--- src/rtl/number_adder_timer.sv ---
// Ripple-carry adder of full-adder cells next to an independent LED divider.
// Define TIMER_SIM_FAST_EN to force the divider to 4 cycles per half-period.
module number_adder_timer #(
    parameter int WIDTH     = 32,
    parameter int DIV_COUNT = 25_000_000
) (
    input  logic             clk,
    input  logic             rst_n,
    input  logic [WIDTH-1:0] a,
    input  logic [WIDTH-1:0] b,
    input  logic             cin,
    output logic [WIDTH-1:0] sum,
    output logic             cout,
    output logic             led
);

`ifdef TIMER_SIM_FAST_EN
    localparam int EFF_DIV = 4;
`else
    localparam int EFF_DIV = DIV_COUNT;
`endif

    localparam int CW = (EFF_DIV > 1) ? $clog2(EFF_DIV) : 1;
    localparam logic [CW-1:0] LAST = CW'(EFF_DIV - 1);

    logic [WIDTH:0] carry;
    logic [CW-1:0]  count;

    assign carry[0] = cin;

    genvar gi;
    generate
        for (gi = 0; gi < WIDTH; gi++) begin : g_fa
            assign sum[gi]     = a[gi] ^ b[gi] ^ carry[gi];
            assign carry[gi+1] = (a[gi] & b[gi]) | (carry[gi] & (a[gi] ^ b[gi]));
        end
    endgenerate

    assign cout = carry[WIDTH];

    // Wrap and toggle happen together, so count never passes LAST.
    always_ff @(posedge clk) begin
        if (!rst_n) begin
            count <= '0;
            led   <= 1'b0;
        end else if (count == LAST) begin
            count <= '0;
            led   <= ~led;
        end else begin
            count <= count + 1'b1;
        end
    end

endmodule

--- config.mk ---
export PLATFORM = ihp-sg13g2
export DESIGN_NAME = number_adder_timer
export DESIGN_NICKNAME = d
export VERILOG_FILES = /design/src/rtl/number_adder_timer.sv
export SDC_FILE = /design/constraint.sdc
export NUM_CORES = 1
export LEC_CHECK = 0
export ABC_AREA = 1
export ABC_CLOCK_PERIOD_IN_PS = 3100
export BUFFER_PORTS_ARGS = -buffer_cell sg13g2_buf_2
export CORE_UTILIZATION = 46
export DETAILED_ROUTE_END_ITERATION = 16
export PLACE_DENSITY_LB_ADDON = 0.08
export SYNTH_ARGS = -nofsm -noshare
export SYNTH_HDL_FRONTEND = slang
export SYNTH_SLANG_ARGS = --single-unit
--- constraint.sdc ---
create_clock -name clk -period 3.1 [get_ports clk]
set_input_delay 0.155 -clock clk [delete_from_list [all_inputs] [get_ports clk]]
set_output_delay 0.155 -clock clk [all_outputs]
set_load 0.01 [all_outputs]
--- ihp-sg13g2_excerpts/config.mk ---
# Some lines of ihp-sg13g2/config.mk
# The design's config.mk overrides what is set with ?=.
export DONT_USE_CELLS += \
sg13g2_lgcp_1 \
sg13g2_sighold \
sg13g2_slgcp_1 \
sg13g2_dfrbp_2
export MIN_ROUTING_LAYER    ?= Metal2
export MAX_ROUTING_LAYER    ?= Metal5
--- ihp-sg13g2_excerpts/tech.lef ---
# Some lines of ihp-sg13g2/lef/sg13g2_tech.lef
LAYER Metal1
  TYPE ROUTING ;
  DIRECTION HORIZONTAL ;
  PITCH 0.42 ;
  WIDTH 0.16 ;
END Metal1
LAYER Metal2
  TYPE ROUTING ;
  DIRECTION VERTICAL ;
  PITCH 0.48 ;
  WIDTH 0.20 ;
END Metal2
LAYER Metal3
  TYPE ROUTING ;
  DIRECTION HORIZONTAL ;
  PITCH 0.42 ;
  WIDTH 0.20 ;
END Metal3
LAYER Metal4
  TYPE ROUTING ;
  DIRECTION VERTICAL ;
  PITCH 0.48 ;
  WIDTH 0.20 ;
END Metal4
LAYER Metal5
  TYPE ROUTING ;
  DIRECTION HORIZONTAL ;
  PITCH 0.42 ;
  WIDTH 0.20 ;
END Metal5
# Some lines of ihp-sg13g2/lef/sg13g2_stdcell.lef
SITE CoreSite
  CLASS CORE ;
  SIZE 0.48 BY 3.78 ;
END CoreSite
--- ihp-sg13g2_excerpts/setRC.tcl ---
# Some lines of ihp-sg13g2/setRC.tcl
# Resistance in kohm and capacitance in pF, per um of wire. Final timing uses extracted values instead.
set_layer_rc -layer Metal2 -resistance 2.53519E-03 -capacitance 1.69121E-04
set_layer_rc -layer Metal3 -resistance 1.54329E-03 -capacitance 1.82832E-04
set_layer_rc -layer Metal4 -resistance 6.31424E-04 -capacitance 1.66454E-04
set_layer_rc -layer Metal5 -resistance 6.84051E-04 -capacitance 8.57431E-05
set_wire_rc -signal -resistance 2.07259E-03 -capacitance 1.73072E-04
set_wire_rc -clock -resistance 2.48603E-03 -capacitance 1.44812E-04
--- ihp-sg13g2_excerpts/cells.lib ---
/* Excerpt of the cell library that the flow read, with its values unchanged. Cells: for some kinds
   of gate, the type with the most total area after synthesis of the first run. Some cells of the
   worst setup path after layout of the first run are included. Delay tables are given for some arcs
   of that path. Of an arc's conditions, only those that set its delay on the path are kept. The
   other tables are samples, cut to their first index points. Everything else is left out. */
/* ihp-sg13g2/lib/sg13g2_stdcell_typ_1p20V_25C.lib */
library (sg13g2_stdcell_typ_1p20V_25C) {
  delay_model : table_lookup;
  capacitive_load_unit (1,pf);
  leakage_power_unit : "1pW";
  time_unit : "1ns";
  voltage_unit : "1V";
  input_threshold_pct_fall : 50;
  input_threshold_pct_rise : 50;
  nom_temperature : 25;
  nom_voltage : 1.2;
  output_threshold_pct_fall : 50;
  output_threshold_pct_rise : 50;
  slew_lower_threshold_pct_fall : 20;
  slew_lower_threshold_pct_rise : 20;
  slew_upper_threshold_pct_fall : 80;
  slew_upper_threshold_pct_rise : 80;
  operating_conditions (sg13g2_stdcell_typ_1p20V_25C) {
    process : 1;
    temperature : 25;
    voltage : 1.2;
  }
  lu_table_template (TIMING_DELAY_7x7ds1) {
    variable_1 : input_net_transition;
    variable_2 : total_output_net_capacitance;
  }
  power_lut_template (passive_POWER_7x1ds1) {
    variable_1 : input_transition_time;
  }
  cell (sg13g2_buf_16) {
    area : 45.36;
    pin (X) {
      direction : "output";
      function : "A";
      max_capacitance : 4.8;
      timing () {
        related_pin : "A";
        timing_sense : positive_unate;
        timing_type : combinational;
        cell_rise (TIMING_DELAY_7x7ds1) {
          index_1 ("0.0186, 0.0966, 0.174, 0.3294, 0.6408, 1.263, 2.5074");
          index_2 ("0.001, 0.3744, 0.624, 1.0368, 1.728, 2.88, 4.8");
          values ( \
            "0.0559696, 0.129942, 0.174003, 0.246122, 0.366899, 0.567565, 0.901839", \
            "0.09361, 0.168776, 0.212744, 0.284899, 0.405533, 0.606663, 0.940961", \
            "0.118026, 0.195208, 0.238981, 0.311206, 0.431669, 0.632459, 0.966917", \
            "0.153532, 0.234971, 0.278392, 0.350112, 0.470125, 0.670778, 1.00496", \
            "0.20233, 0.294003, 0.336776, 0.408536, 0.527923, 0.72739, 1.06152", \
            "0.267844, 0.375442, 0.419163, 0.490642, 0.60992, 0.808407, 1.14129", \
            "0.357741, 0.487835, 0.534002, 0.609052, 0.728364, 0.926306, 1.25873" \
          );
        }
      }
    }
    pin (A) {
      direction : "input";
      capacitance : 0.0170499;
    }
  }
  cell (sg13g2_dfrbpq_1) {
    area : 48.9888;
    cell_leakage_power : 510.516;
    pin (Q) {
      direction : "output";
      function : "IQ";
      max_capacitance : 0.3;
    }
    pin (CLK) {
      direction : "input";
      capacitance : 0.00276968;
      internal_power () {
        rise_power (passive_POWER_7x1ds1) {
          index_1 ("0.0186, 0.0966, 0.174");
          values ( \
            "0.0110468, 0.0106605, 0.0106869" \
          );
        }
      }
    }
    pin (D) {
      direction : "input";
      capacitance : 0.00141962;
    }
    pin (RESET_B) {
      direction : "input";
      capacitance : 0.00508666;
    }
    ff (IQ,IQN) {
      clear : "RESET_B'";
      clocked_on : "CLK";
      next_state : "D";
    }
  }
  cell (sg13g2_nand2_2) {
    area : 10.8864;
    cell_leakage_power : 160.595;
    pin (Y) {
      direction : "output";
      function : "!(A*B)";
      max_capacitance : 0.6;
    }
    pin (A) {
      direction : "input";
      capacitance : 0.00559162;
    }
    pin (B) {
      direction : "input";
      capacitance : 0.00571313;
    }
  }
  cell (sg13g2_nor2_1) {
    area : 7.2576;
    cell_leakage_power : 82.9235;
    pin (Y) {
      direction : "output";
      function : "!(A+B)";
      max_capacitance : 0.3;
    }
    pin (A) {
      direction : "input";
      capacitance : 0.00304068;
    }
    pin (B) {
      direction : "input";
      capacitance : 0.00291906;
    }
  }
  cell (sg13g2_xor2_1) {
    area : 14.5152;
    cell_leakage_power : 184.817;
    pin (X) {
      direction : "output";
      function : "(A^B)";
      max_capacitance : 0.3;
      timing () {
        related_pin : "B";
        timing_sense : positive_unate;
        timing_type : combinational;
        when : "!A";
        cell_rise (TIMING_DELAY_7x7ds1) {
          index_1 ("0.0186, 0.0966, 0.174, 0.3294, 0.6408, 1.263, 2.5074");
          index_2 ("0.001, 0.0234, 0.039, 0.0648, 0.108, 0.18, 0.3");
          values ( \
            "0.0748588, 0.203347, 0.292217, 0.440351, 0.688996, 1.10486, 1.79748", \
            "0.106176, 0.236836, 0.326459, 0.474968, 0.723575, 1.1395, 1.83238", \
            "0.127468, 0.258204, 0.347816, 0.496313, 0.745252, 1.16054, 1.85355", \
            "0.158904, 0.289961, 0.379787, 0.528071, 0.776976, 1.1926, 1.8856", \
            "0.203132, 0.33678, 0.426962, 0.574869, 0.823816, 1.23898, 1.93141", \
            "0.26273, 0.40308, 0.493507, 0.641577, 0.890709, 1.30495, 1.99694", \
            "0.338786, 0.497061, 0.586137, 0.734581, 0.983348, 1.39776, 2.08997" \
          );
        }
      }
    }
    pin (A) {
      direction : "input";
      capacitance : 0.00574527;
    }
    pin (B) {
      direction : "input";
      capacitance : 0.00513561;
    }
  }
}
Use of the excerpt's cells after synthesis of the first run --
Instances and area:
- dfrbpq_1 | count 26, area of all instances 1273.7 sq um
- xor2_1 | count 61, area of all instances 885.4 sq um
- nand2_2 | count 60, area of all instances 653.2 sq um
- nor2_1 | count 31, area of all instances 225.0 sq um
- types not in the excerpt (14) | count 126, area of all instances 967.1 sq um
- all cells | count 304, area of all instances 4004.4 sq um

Worst setup path after layout of the first run, arc by arc --
With extracted wires. A load is pins plus wire; the timer also models wire resistance, so a delay can differ from the table's value at that load.
Launch: path type input to output, arrival at the input port 0.1550 ns
Arcs:
- buf_16 | timing arc A -> X, edges rise -> rise, input wire delay 0.0005 ns, slew at the input 0.0010 ns, fanout 2, load capacitance 0.0162 pF, arc delay 0.0504 ns, arrival at the output 0.2059 ns
- nor2_2 | timing arc A -> Y, edges rise -> fall, input wire delay 0.0003 ns, slew at the input 0.0172 ns, fanout 2, load capacitance 0.0063 pF, arc delay 0.0296 ns, arrival at the output 0.2358 ns
- o21ai_1 | timing arc A2 -> Y, edges fall -> rise, input wire delay 0.0000 ns, slew at the input 0.0202 ns, fanout 2, load capacitance 0.0067 pF, arc delay 0.0994 ns, arrival at the output 0.3353 ns
- nand2_1 | timing arc A -> Y, edges rise -> fall, input wire delay 0.0000 ns, slew at the input 0.0988 ns, fanout 1, load capacitance 0.0062 pF, arc delay 0.0795 ns, arrival at the output 0.4148 ns
- nand2_2 | timing arc A -> Y, edges fall -> rise, input wire delay 0.0001 ns, slew at the input 0.0585 ns, fanout 2, load capacitance 0.0087 pF, arc delay 0.0432 ns, arrival at the output 0.4580 ns
- nand2_2 | timing arc A -> Y, edges rise -> fall, input wire delay 0.0000 ns, slew at the input 0.0351 ns, fanout 1, load capacitance 0.0068 pF, arc delay 0.0456 ns, arrival at the output 0.5036 ns
- nand2_2 | timing arc A -> Y, edges fall -> rise, input wire delay 0.0001 ns, slew at the input 0.0409 ns, fanout 2, load capacitance 0.0127 pF, arc delay 0.0444 ns, arrival at the output 0.5480 ns
- nand2_2 | timing arc A -> Y, edges rise -> fall, input wire delay 0.0002 ns, slew at the input 0.0426 ns, fanout 1, load capacitance 0.0071 pF, arc delay 0.0485 ns, arrival at the output 0.5967 ns
- nand2_2 | timing arc A -> Y, edges fall -> rise, input wire delay 0.0000 ns, slew at the input 0.0412 ns, fanout 2, load capacitance 0.0111 pF, arc delay 0.0419 ns, arrival at the output 0.6386 ns
- nand2_2 | timing arc A -> Y, edges rise -> fall, input wire delay 0.0001 ns, slew at the input 0.0402 ns, fanout 1, load capacitance 0.0068 pF, arc delay 0.0469 ns, arrival at the output 0.6857 ns
- nand2_2 | timing arc A -> Y, edges fall -> rise, input wire delay 0.0001 ns, slew at the input 0.0404 ns, fanout 2, load capacitance 0.0093 pF, arc delay 0.0388 ns, arrival at the output 0.7246 ns
- nand2_2 | timing arc A -> Y, edges rise -> fall, input wire delay 0.0001 ns, slew at the input 0.0365 ns, fanout 1, load capacitance 0.0059 pF, arc delay 0.0438 ns, arrival at the output 0.7684 ns
- [... 27 more ...]
- buf_1 | timing arc A -> X, edges rise -> rise, input wire delay 0.0001 ns, slew at the input 0.0378 ns, fanout 1, load capacitance 0.0033 pF, arc delay 0.0645 ns, arrival at the output 2.5400 ns
- buf_1 | timing arc A -> X, edges rise -> rise, input wire delay 0.0000 ns, slew at the input 0.0240 ns, fanout 1, load capacitance 0.0076 pF, arc delay 0.0712 ns, arrival at the output 2.6112 ns
- buf_1 | timing arc A -> X, edges rise -> rise, input wire delay 0.0001 ns, slew at the input 0.0397 ns, fanout 1, load capacitance 0.0099 pF, arc delay 0.0848 ns, arrival at the output 2.6961 ns
- buf_1 | timing arc A -> X, edges rise -> rise, input wire delay 0.0002 ns, slew at the input 0.0492 ns, fanout 1, load capacitance 0.0034 pF, arc delay 0.0696 ns, arrival at the output 2.7659 ns
- buf_1 | timing arc A -> X, edges rise -> rise, input wire delay 0.0000 ns, slew at the input 0.0247 ns, fanout 1, load capacitance 0.0061 pF, arc delay 0.0673 ns, arrival at the output 2.8333 ns
- buf_1 | timing arc A -> X, edges rise -> rise, input wire delay 0.0001 ns, slew at the input 0.0341 ns, fanout 1, load capacitance 0.0043 pF, arc delay 0.0661 ns, arrival at the output 2.8995 ns
- buf_1 | timing arc A -> X, edges rise -> rise, input wire delay 0.0000 ns, slew at the input 0.0277 ns, fanout 1, load capacitance 0.0043 pF, arc delay 0.0631 ns, arrival at the output 2.9627 ns
- buf_1 | timing arc A -> X, edges rise -> rise, input wire delay 0.0000 ns, slew at the input 0.0272 ns, fanout 1, load capacitance 0.0038 pF, arc delay 0.0616 ns, arrival at the output 3.0243 ns
- buf_1 | timing arc A -> X, edges rise -> rise, input wire delay 0.0000 ns, slew at the input 0.0255 ns, fanout 1, load capacitance 0.0037 pF, arc delay 0.0605 ns, arrival at the output 3.0849 ns
- buf_1 | timing arc A -> X, edges rise -> rise, input wire delay 0.0000 ns, slew at the input 0.0250 ns, fanout 1, load capacitance 0.0072 pF, arc delay 0.0705 ns, arrival at the output 3.1554 ns
- xor2_1 | timing arc B -> X, edges rise -> rise, input wire delay 0.0001 ns, slew at the input 0.0381 ns, fanout 1, load capacitance 0.0034 pF, arc delay 0.0965 ns, arrival at the output 3.2520 ns
- buf_2 | timing arc A -> X, edges rise -> rise, input wire delay 0.0000 ns, slew at the input 0.0638 ns, fanout 1, load capacitance 0.0137 pF, arc delay 0.0973 ns, arrival at the output 3.3493 ns
End of the path: arrival time 3.3495 ns, data required time 2.9450 ns, setup slack -0.4045 ns

==> results of run 1 <==
[area by class of cell]
| cell class | count | area share |
|---|---|---|
| Tie cell | 26 | 0.0310 |
| Clock inverter | 2 | 0.00179 |
| Timing Repair Buffer | 213 | 0.298 |
| Inverter | 25 | 0.0233 |
| Multi-Input combinational cell | 250 | 0.424 |
| Clock buffer | 5 | 0.0119 |
| Sequential cell | 26 | 0.209 |
[logic make-up after synthesis]
group                  Yosys count  share of synthesized area
flip-flops                      26                      0.318
other                            1                    0.00181
XOR/XNOR                        62                      0.225
buffers and inverters           27                     0.0390
AO/OA/AOI/OAI                    7                     0.0159
AND/OR/NAND/NOR                181                      0.401
[metal layers]
metal / routed length [um] / vias up
Metal1: - / 1412
Metal5: 0 / -
Metal3: 3790 / 28
Metal4: 189 / 0
Metal2: 4950 / 1018
[path summary, 6_finish.rpt]
path / to / from / slack (ps) / cells past startpoint
worst max-delay path: sum[8] / a[0] / -400 / 51
worst min-delay path: led / rst_n / 130 / 3
worst max register to register: count[23] / count[0] / 420 / 29
worst min register to register: count[0] / count[0] / 280 / 1
[metrics by stage]
| step | util | TNS (ps) | std cells | total power [mW] |
|---|---|---|---|---|
| after global routing | 0.723 | -5090 | 547 | 0.975 |
| after CTS | 0.664 | -1110 | 484 | 0.888 |
| after detailed placement | 0.637 | -1400 | 464 | 0.745 |
| after global placement | 0.637 | -767 | 464 | 0.738 |
| after floorplan | - | -332 | 329 | 0.611 |
| final | 0.723 | -1950 | 547 | 0.927 |
[critical path, delay by kind of cell]
| family | cells | cell delay (ps) |
|---|---|---|
| buf+inv | 34 | 2290 |
| compound gates | 1 | 100 |
| simple gates | 15 | 670 |
| xor+xnor | 1 | 100 |
[state kept, by name, summed over array words and instances (netlist names)]
register / cells
led: 1
count: 25
[where the power goes]
group / switching (mW) / internal, mW
Clock: 0.0726 / 0.0617
Combinational: 0.161 / 0.176
Sequential: 0.00103 / 0.455
[repair_timing]
item,4_1_cts,5_1_grt
resized for setup,3,4
pin swaps,3,4
setup buffers,13,65
setup endpoints to repair,6,10
hold buffers,0,0
gates cloned,0,0
[Yosys cell counts]
library cell	number	area, um^2
nand2_1	54	392
xnor2_1	1	14.5
a21oi_1	3	27.2
nand3_1	5	45.4
dfrbpq_1	26	1270
and3_1	1	12.7
nand2_2	60	653
nor2_2	1	10.9
nor2_1	31	225
tiehi	1	7.26
inv_4	1	10.9
nor2b_1	4	36.3
inv_1	24	131
o21ai_1	4	36.3
nor3_1	24	218
nor4_1	1	10.9
xor2_1	61	885
buf_1	2	14.5
==> flow_metrics.tcl, run 1 <==
set metrics [dict create \
    status "complete, but fails checks" \
    violations "setup timing" \
    use_metal3 0.109 \
    ys_seq_elements 26 \
    fill_cells 446 \
    preCtsSetupSlack_ps -339 \
    hold_viol 0 \
    clock_sinks 26 \
    timing.final.ws_setup_ps -405 \
    max_stage_delay_ps 100 \
    drt_iter0_drc 93 \
    end_kind "output pin" \
    critPathMostFrequentCell "buf_1" \
    use_metal4 0 \
    drv_fanout 0 \
    grt_max_degree 9 \
    yosysWarnings 1 \
    setup_viol 8 \
    grt_antenna_before_repair 0 \
    placed_area_um2 5350 \
    layout_common_cells "buf_1, buf_2, nand2_2" \
    timing.slew.headroom 0.935 \
    vias_per_cell 4.49 \
    io_buffers 100 \
    area_growth_pct 51.8 \
    track_usage 0.0652 \
    criticalPathCategory "in2out" \
    hold_ws_ps 134 \
    fmax_mhz 285 \
    arrival_ps 3350 \
    htree_levels 2 \
    grt_setup_unrepaired "true" \
    synth_area_per_cell_um2 13.2 \
    min_period_ps 3500 \
    syn-instance-count 304 \
    seq_area_um2 1270 \
    clockBufferDepth 2 \
    routedWlPerCell_um 16.3 \
    io_pins 101 \
    rows 24 \
    route.antenna.remaining_nets 0 \
    power_density_nw_per_um2 152 \
    grt_pass1_vias 2255 \
    grt_use_metal2 0.158 \
    fin_area_um2 6080 \
    start_util 0.476 \
    finalCritPeriodShare 1.13 \
    path_max_fanout 2 \
    place.gp.congestion 0.576 \
    worst_pin_slew_ps 164 \
    dp_hpwl_mm 6.61 \
    grt_pass1_wl_mm 12.3 \
    slew_viol_final 0 \
    drt_drc_violations_left 0 \
    antenna_cells 0 \
    final.setup_skew_ps 4.99 \
    path_clk_slew_ps 50 \
    tritoncts "built" \
    cp-start-kind "input port" \
    clk_latency_ps 190 \
    taps 0 \
    ys_types 18 \
    dieArea_um2 16500 \
    fp.dieH_um 128 \
    final_common_cell "buf_1" \
    vias 2458 \
    cp_slowest_cell "o21ai_1" \
    finalWirelength_mm 8.93 \
    crit_required_ps 2940 \
    dr.pass1.iters 4 \
    grt_busiest_layer "Metal2" \
    ys_seq_area_frac 0.318 \
    numCtsBuffers 5 \
    cap_violations 0 \
    drive_gt1_frac 0.311 \
    core_um2 8400 \
    die_w_um 128 \
    nNetsFinal 614 \
    grt.overflow.total 0 \
    leakagePower_nw 178 \
    ir_worst_vdd_v 0.00186 \
    cts_root_buf "buf_4" \
    syn-cell-area_um2 4000 \
    multi_input_area_um2 2580 \
    hp-class "in2reg" \
]
(Power assumes the default switching activity.)
==> run 2, diff against run 1 <==
--- a/config.mk
+++ b/config.mk
@@ -11,6 +11,7 @@
 export CORE_UTILIZATION = 46
 export DETAILED_ROUTE_END_ITERATION = 16
 export PLACE_DENSITY_LB_ADDON = 0.08
+export RECOVER_POWER = 25
 export SYNTH_ARGS = -nofsm -noshare
 export SYNTH_HDL_FRONTEND = slang
 export SYNTH_SLANG_ARGS = --single-unit
==> flow_metrics.tcl, run 2 (same netlist as run 1, synthesis figures left out) <==
set metrics [dict create \
    status "complete, but fails checks" \
    violations "setup timing" \
    holdPathStages 3 \
    rows 24 \
    worst_pin_slew_ps 168 \
    hp-class "in2reg" \
    drt_drc_violations_left 0 \
    critPathMostFrequentCell "buf_1" \
    dp_hpwl_mm 6.61 \
    wl_metal3_mm 3.80 \
    fp.dieH_um 128 \
    io_buffers 100 \
    largest_reg_flops 25 \
    area_growth_pct 51.5 \
    core_um2 8400 \
    ir_worst_vdd_v 0.00185 \
    dp.cells 464 \
    reg.largest.list "count x25, led x1" \
    multi_input_area_um2 2580 \
    metal4_length_um 161 \
    regMostFlops "count" \
    drv_fanout 0 \
    fill_cells 451 \
    tritoncts "built" \
    slew_viol_final 0 \
    clk_latency_ps 190 \
    arrival_ps 3370 \
    cap_violations 0 \
    taps 0 \
    place.gp.congestion 0.576 \
    final_common_cell "buf_1" \
    metal2Wirelength_mm 4.98 \
    timing.final.ws_setup_ps -427 \
    die_w_um 128 \
    setup_viol 8 \
    clockBufferDepth 2 \
    min_period_ps 3530 \
    path_clk_slew_ps 50 \
    final.setup_skew_ps 5.28 \
    grt_pass1_wl_mm 12.3 \
    fmax_mhz 284 \
    cp-start-kind "input port" \
    cp_slowest_cell "o21ai_1" \
    finalCritPeriodShare 1.14 \
    drive_gt1_frac 0.296 \
    htree_levels 2 \
    dr.pass1.iters 4 \
    routedWlPerCell_um 16.3 \
    final_cells 547 \
    io_pins 101 \
    route.antenna.remaining_nets 0 \
    leakagePower_nw 178 \
    drt_iter0_drc 72 \
    seq_area_um2 1270 \
    start_util 0.476 \
    layout_common_cells "buf_1, buf_2, nand2_2" \
    power_density_nw_per_um2 152 \
    vias 2454 \
    preCtsSetupSlack_ps -339 \
    dieArea_um2 16500 \
    antenna_cells 0 \
    fin_area_um2 6070 \
    hold_viol 0 \
    grt_pass1_vias 2255 \
    criticalPathCategory "in2out" \
    max_stage_delay_ps 100 \
    path_max_fanout 2 \
    timing.slew.headroom 0.933 \
    grt.overflow.total 0 \
    track_usage 0.0652 \
    grt_max_degree 9 \
    grt_antenna_before_repair 0 \
    placed_area_um2 5350 \
    nNetsFinal 614 \
    r2r_cells 29 \
    cts_root_buf "buf_4" \
    crit_required_ps 2940 \
    power_mw 0.925 \
    numCtsBuffers 5 \
    finalWirelength_mm 8.94 \
    end_kind "output pin" \
    clock_sinks 26 \
    grt_setup_unrepaired "true" \
    vias_per_cell 4.49 \
]
==> run 2: worst paths after layout <==
kind | startpoint | end | slack [ps]
min | rst_n | led | 130
min reg2reg | count[0] | count[0] | 280
max | a[0] | sum[8] | -430
max reg2reg | count[0] | count[23] | 420
==> run 2: per-stage QoR <==
stage                     TNS (ps)   util  hold slack (ps)
after floorplan               -332      -              242
after global placement        -767  0.637              256
final                        -1990  0.722              134
after global routing         -5090  0.722              124
after detailed placement     -1400  0.637              265
after CTS                    -1110  0.664              120
==> run 2: power by group <==
part	total, mW	internal [mW]	switching, mW
clock	0.135	0.0617	0.0735
combinational	0.334	0.172	0.161
sequential	0.456	0.455	0.00103
total	0.925	0.688	0.236
==> run 2: area by class of cell <==
class                   instances  share of cell area
clock buffers                   5              0.0120
clock inverters                 2             0.00179
inverters                      25              0.0233
multi-input cells             250               0.425
flip-flops and latches         26               0.210
tie cells                      26              0.0311
repair buffers                213               0.297
==> run 2: worst max-delay path: cells and delay by family <==
kind | cells | cell delay (ps)
AND/OR/NAND/NOR | 15 | 670
XOR/XNOR | 1 | 100
buffers and inverters | 34 | 2340
AO/OA/AOI/OAI | 1 | 100
==> run 2: what timing repair did <==
action / in CTS / in global routing
setup buffers: 13 / 65
gates resized for setup: 3 / 4
pin swaps: 3 / 4
endpoints found under the hold margin: 0 / 0
hold buffers: 0 / 0
setup endpoints to repair: 6 / 10
==> run 2: per-layer routing <==
| metal | track usage | part of all wire |
|---|---|---|
| Metal2 | 0.158 | 0.56 |
| Metal3 | 0.109 | 0.42 |
| Metal4 | 0 | 0.018 |
| Metal5 | 0 | 0 |
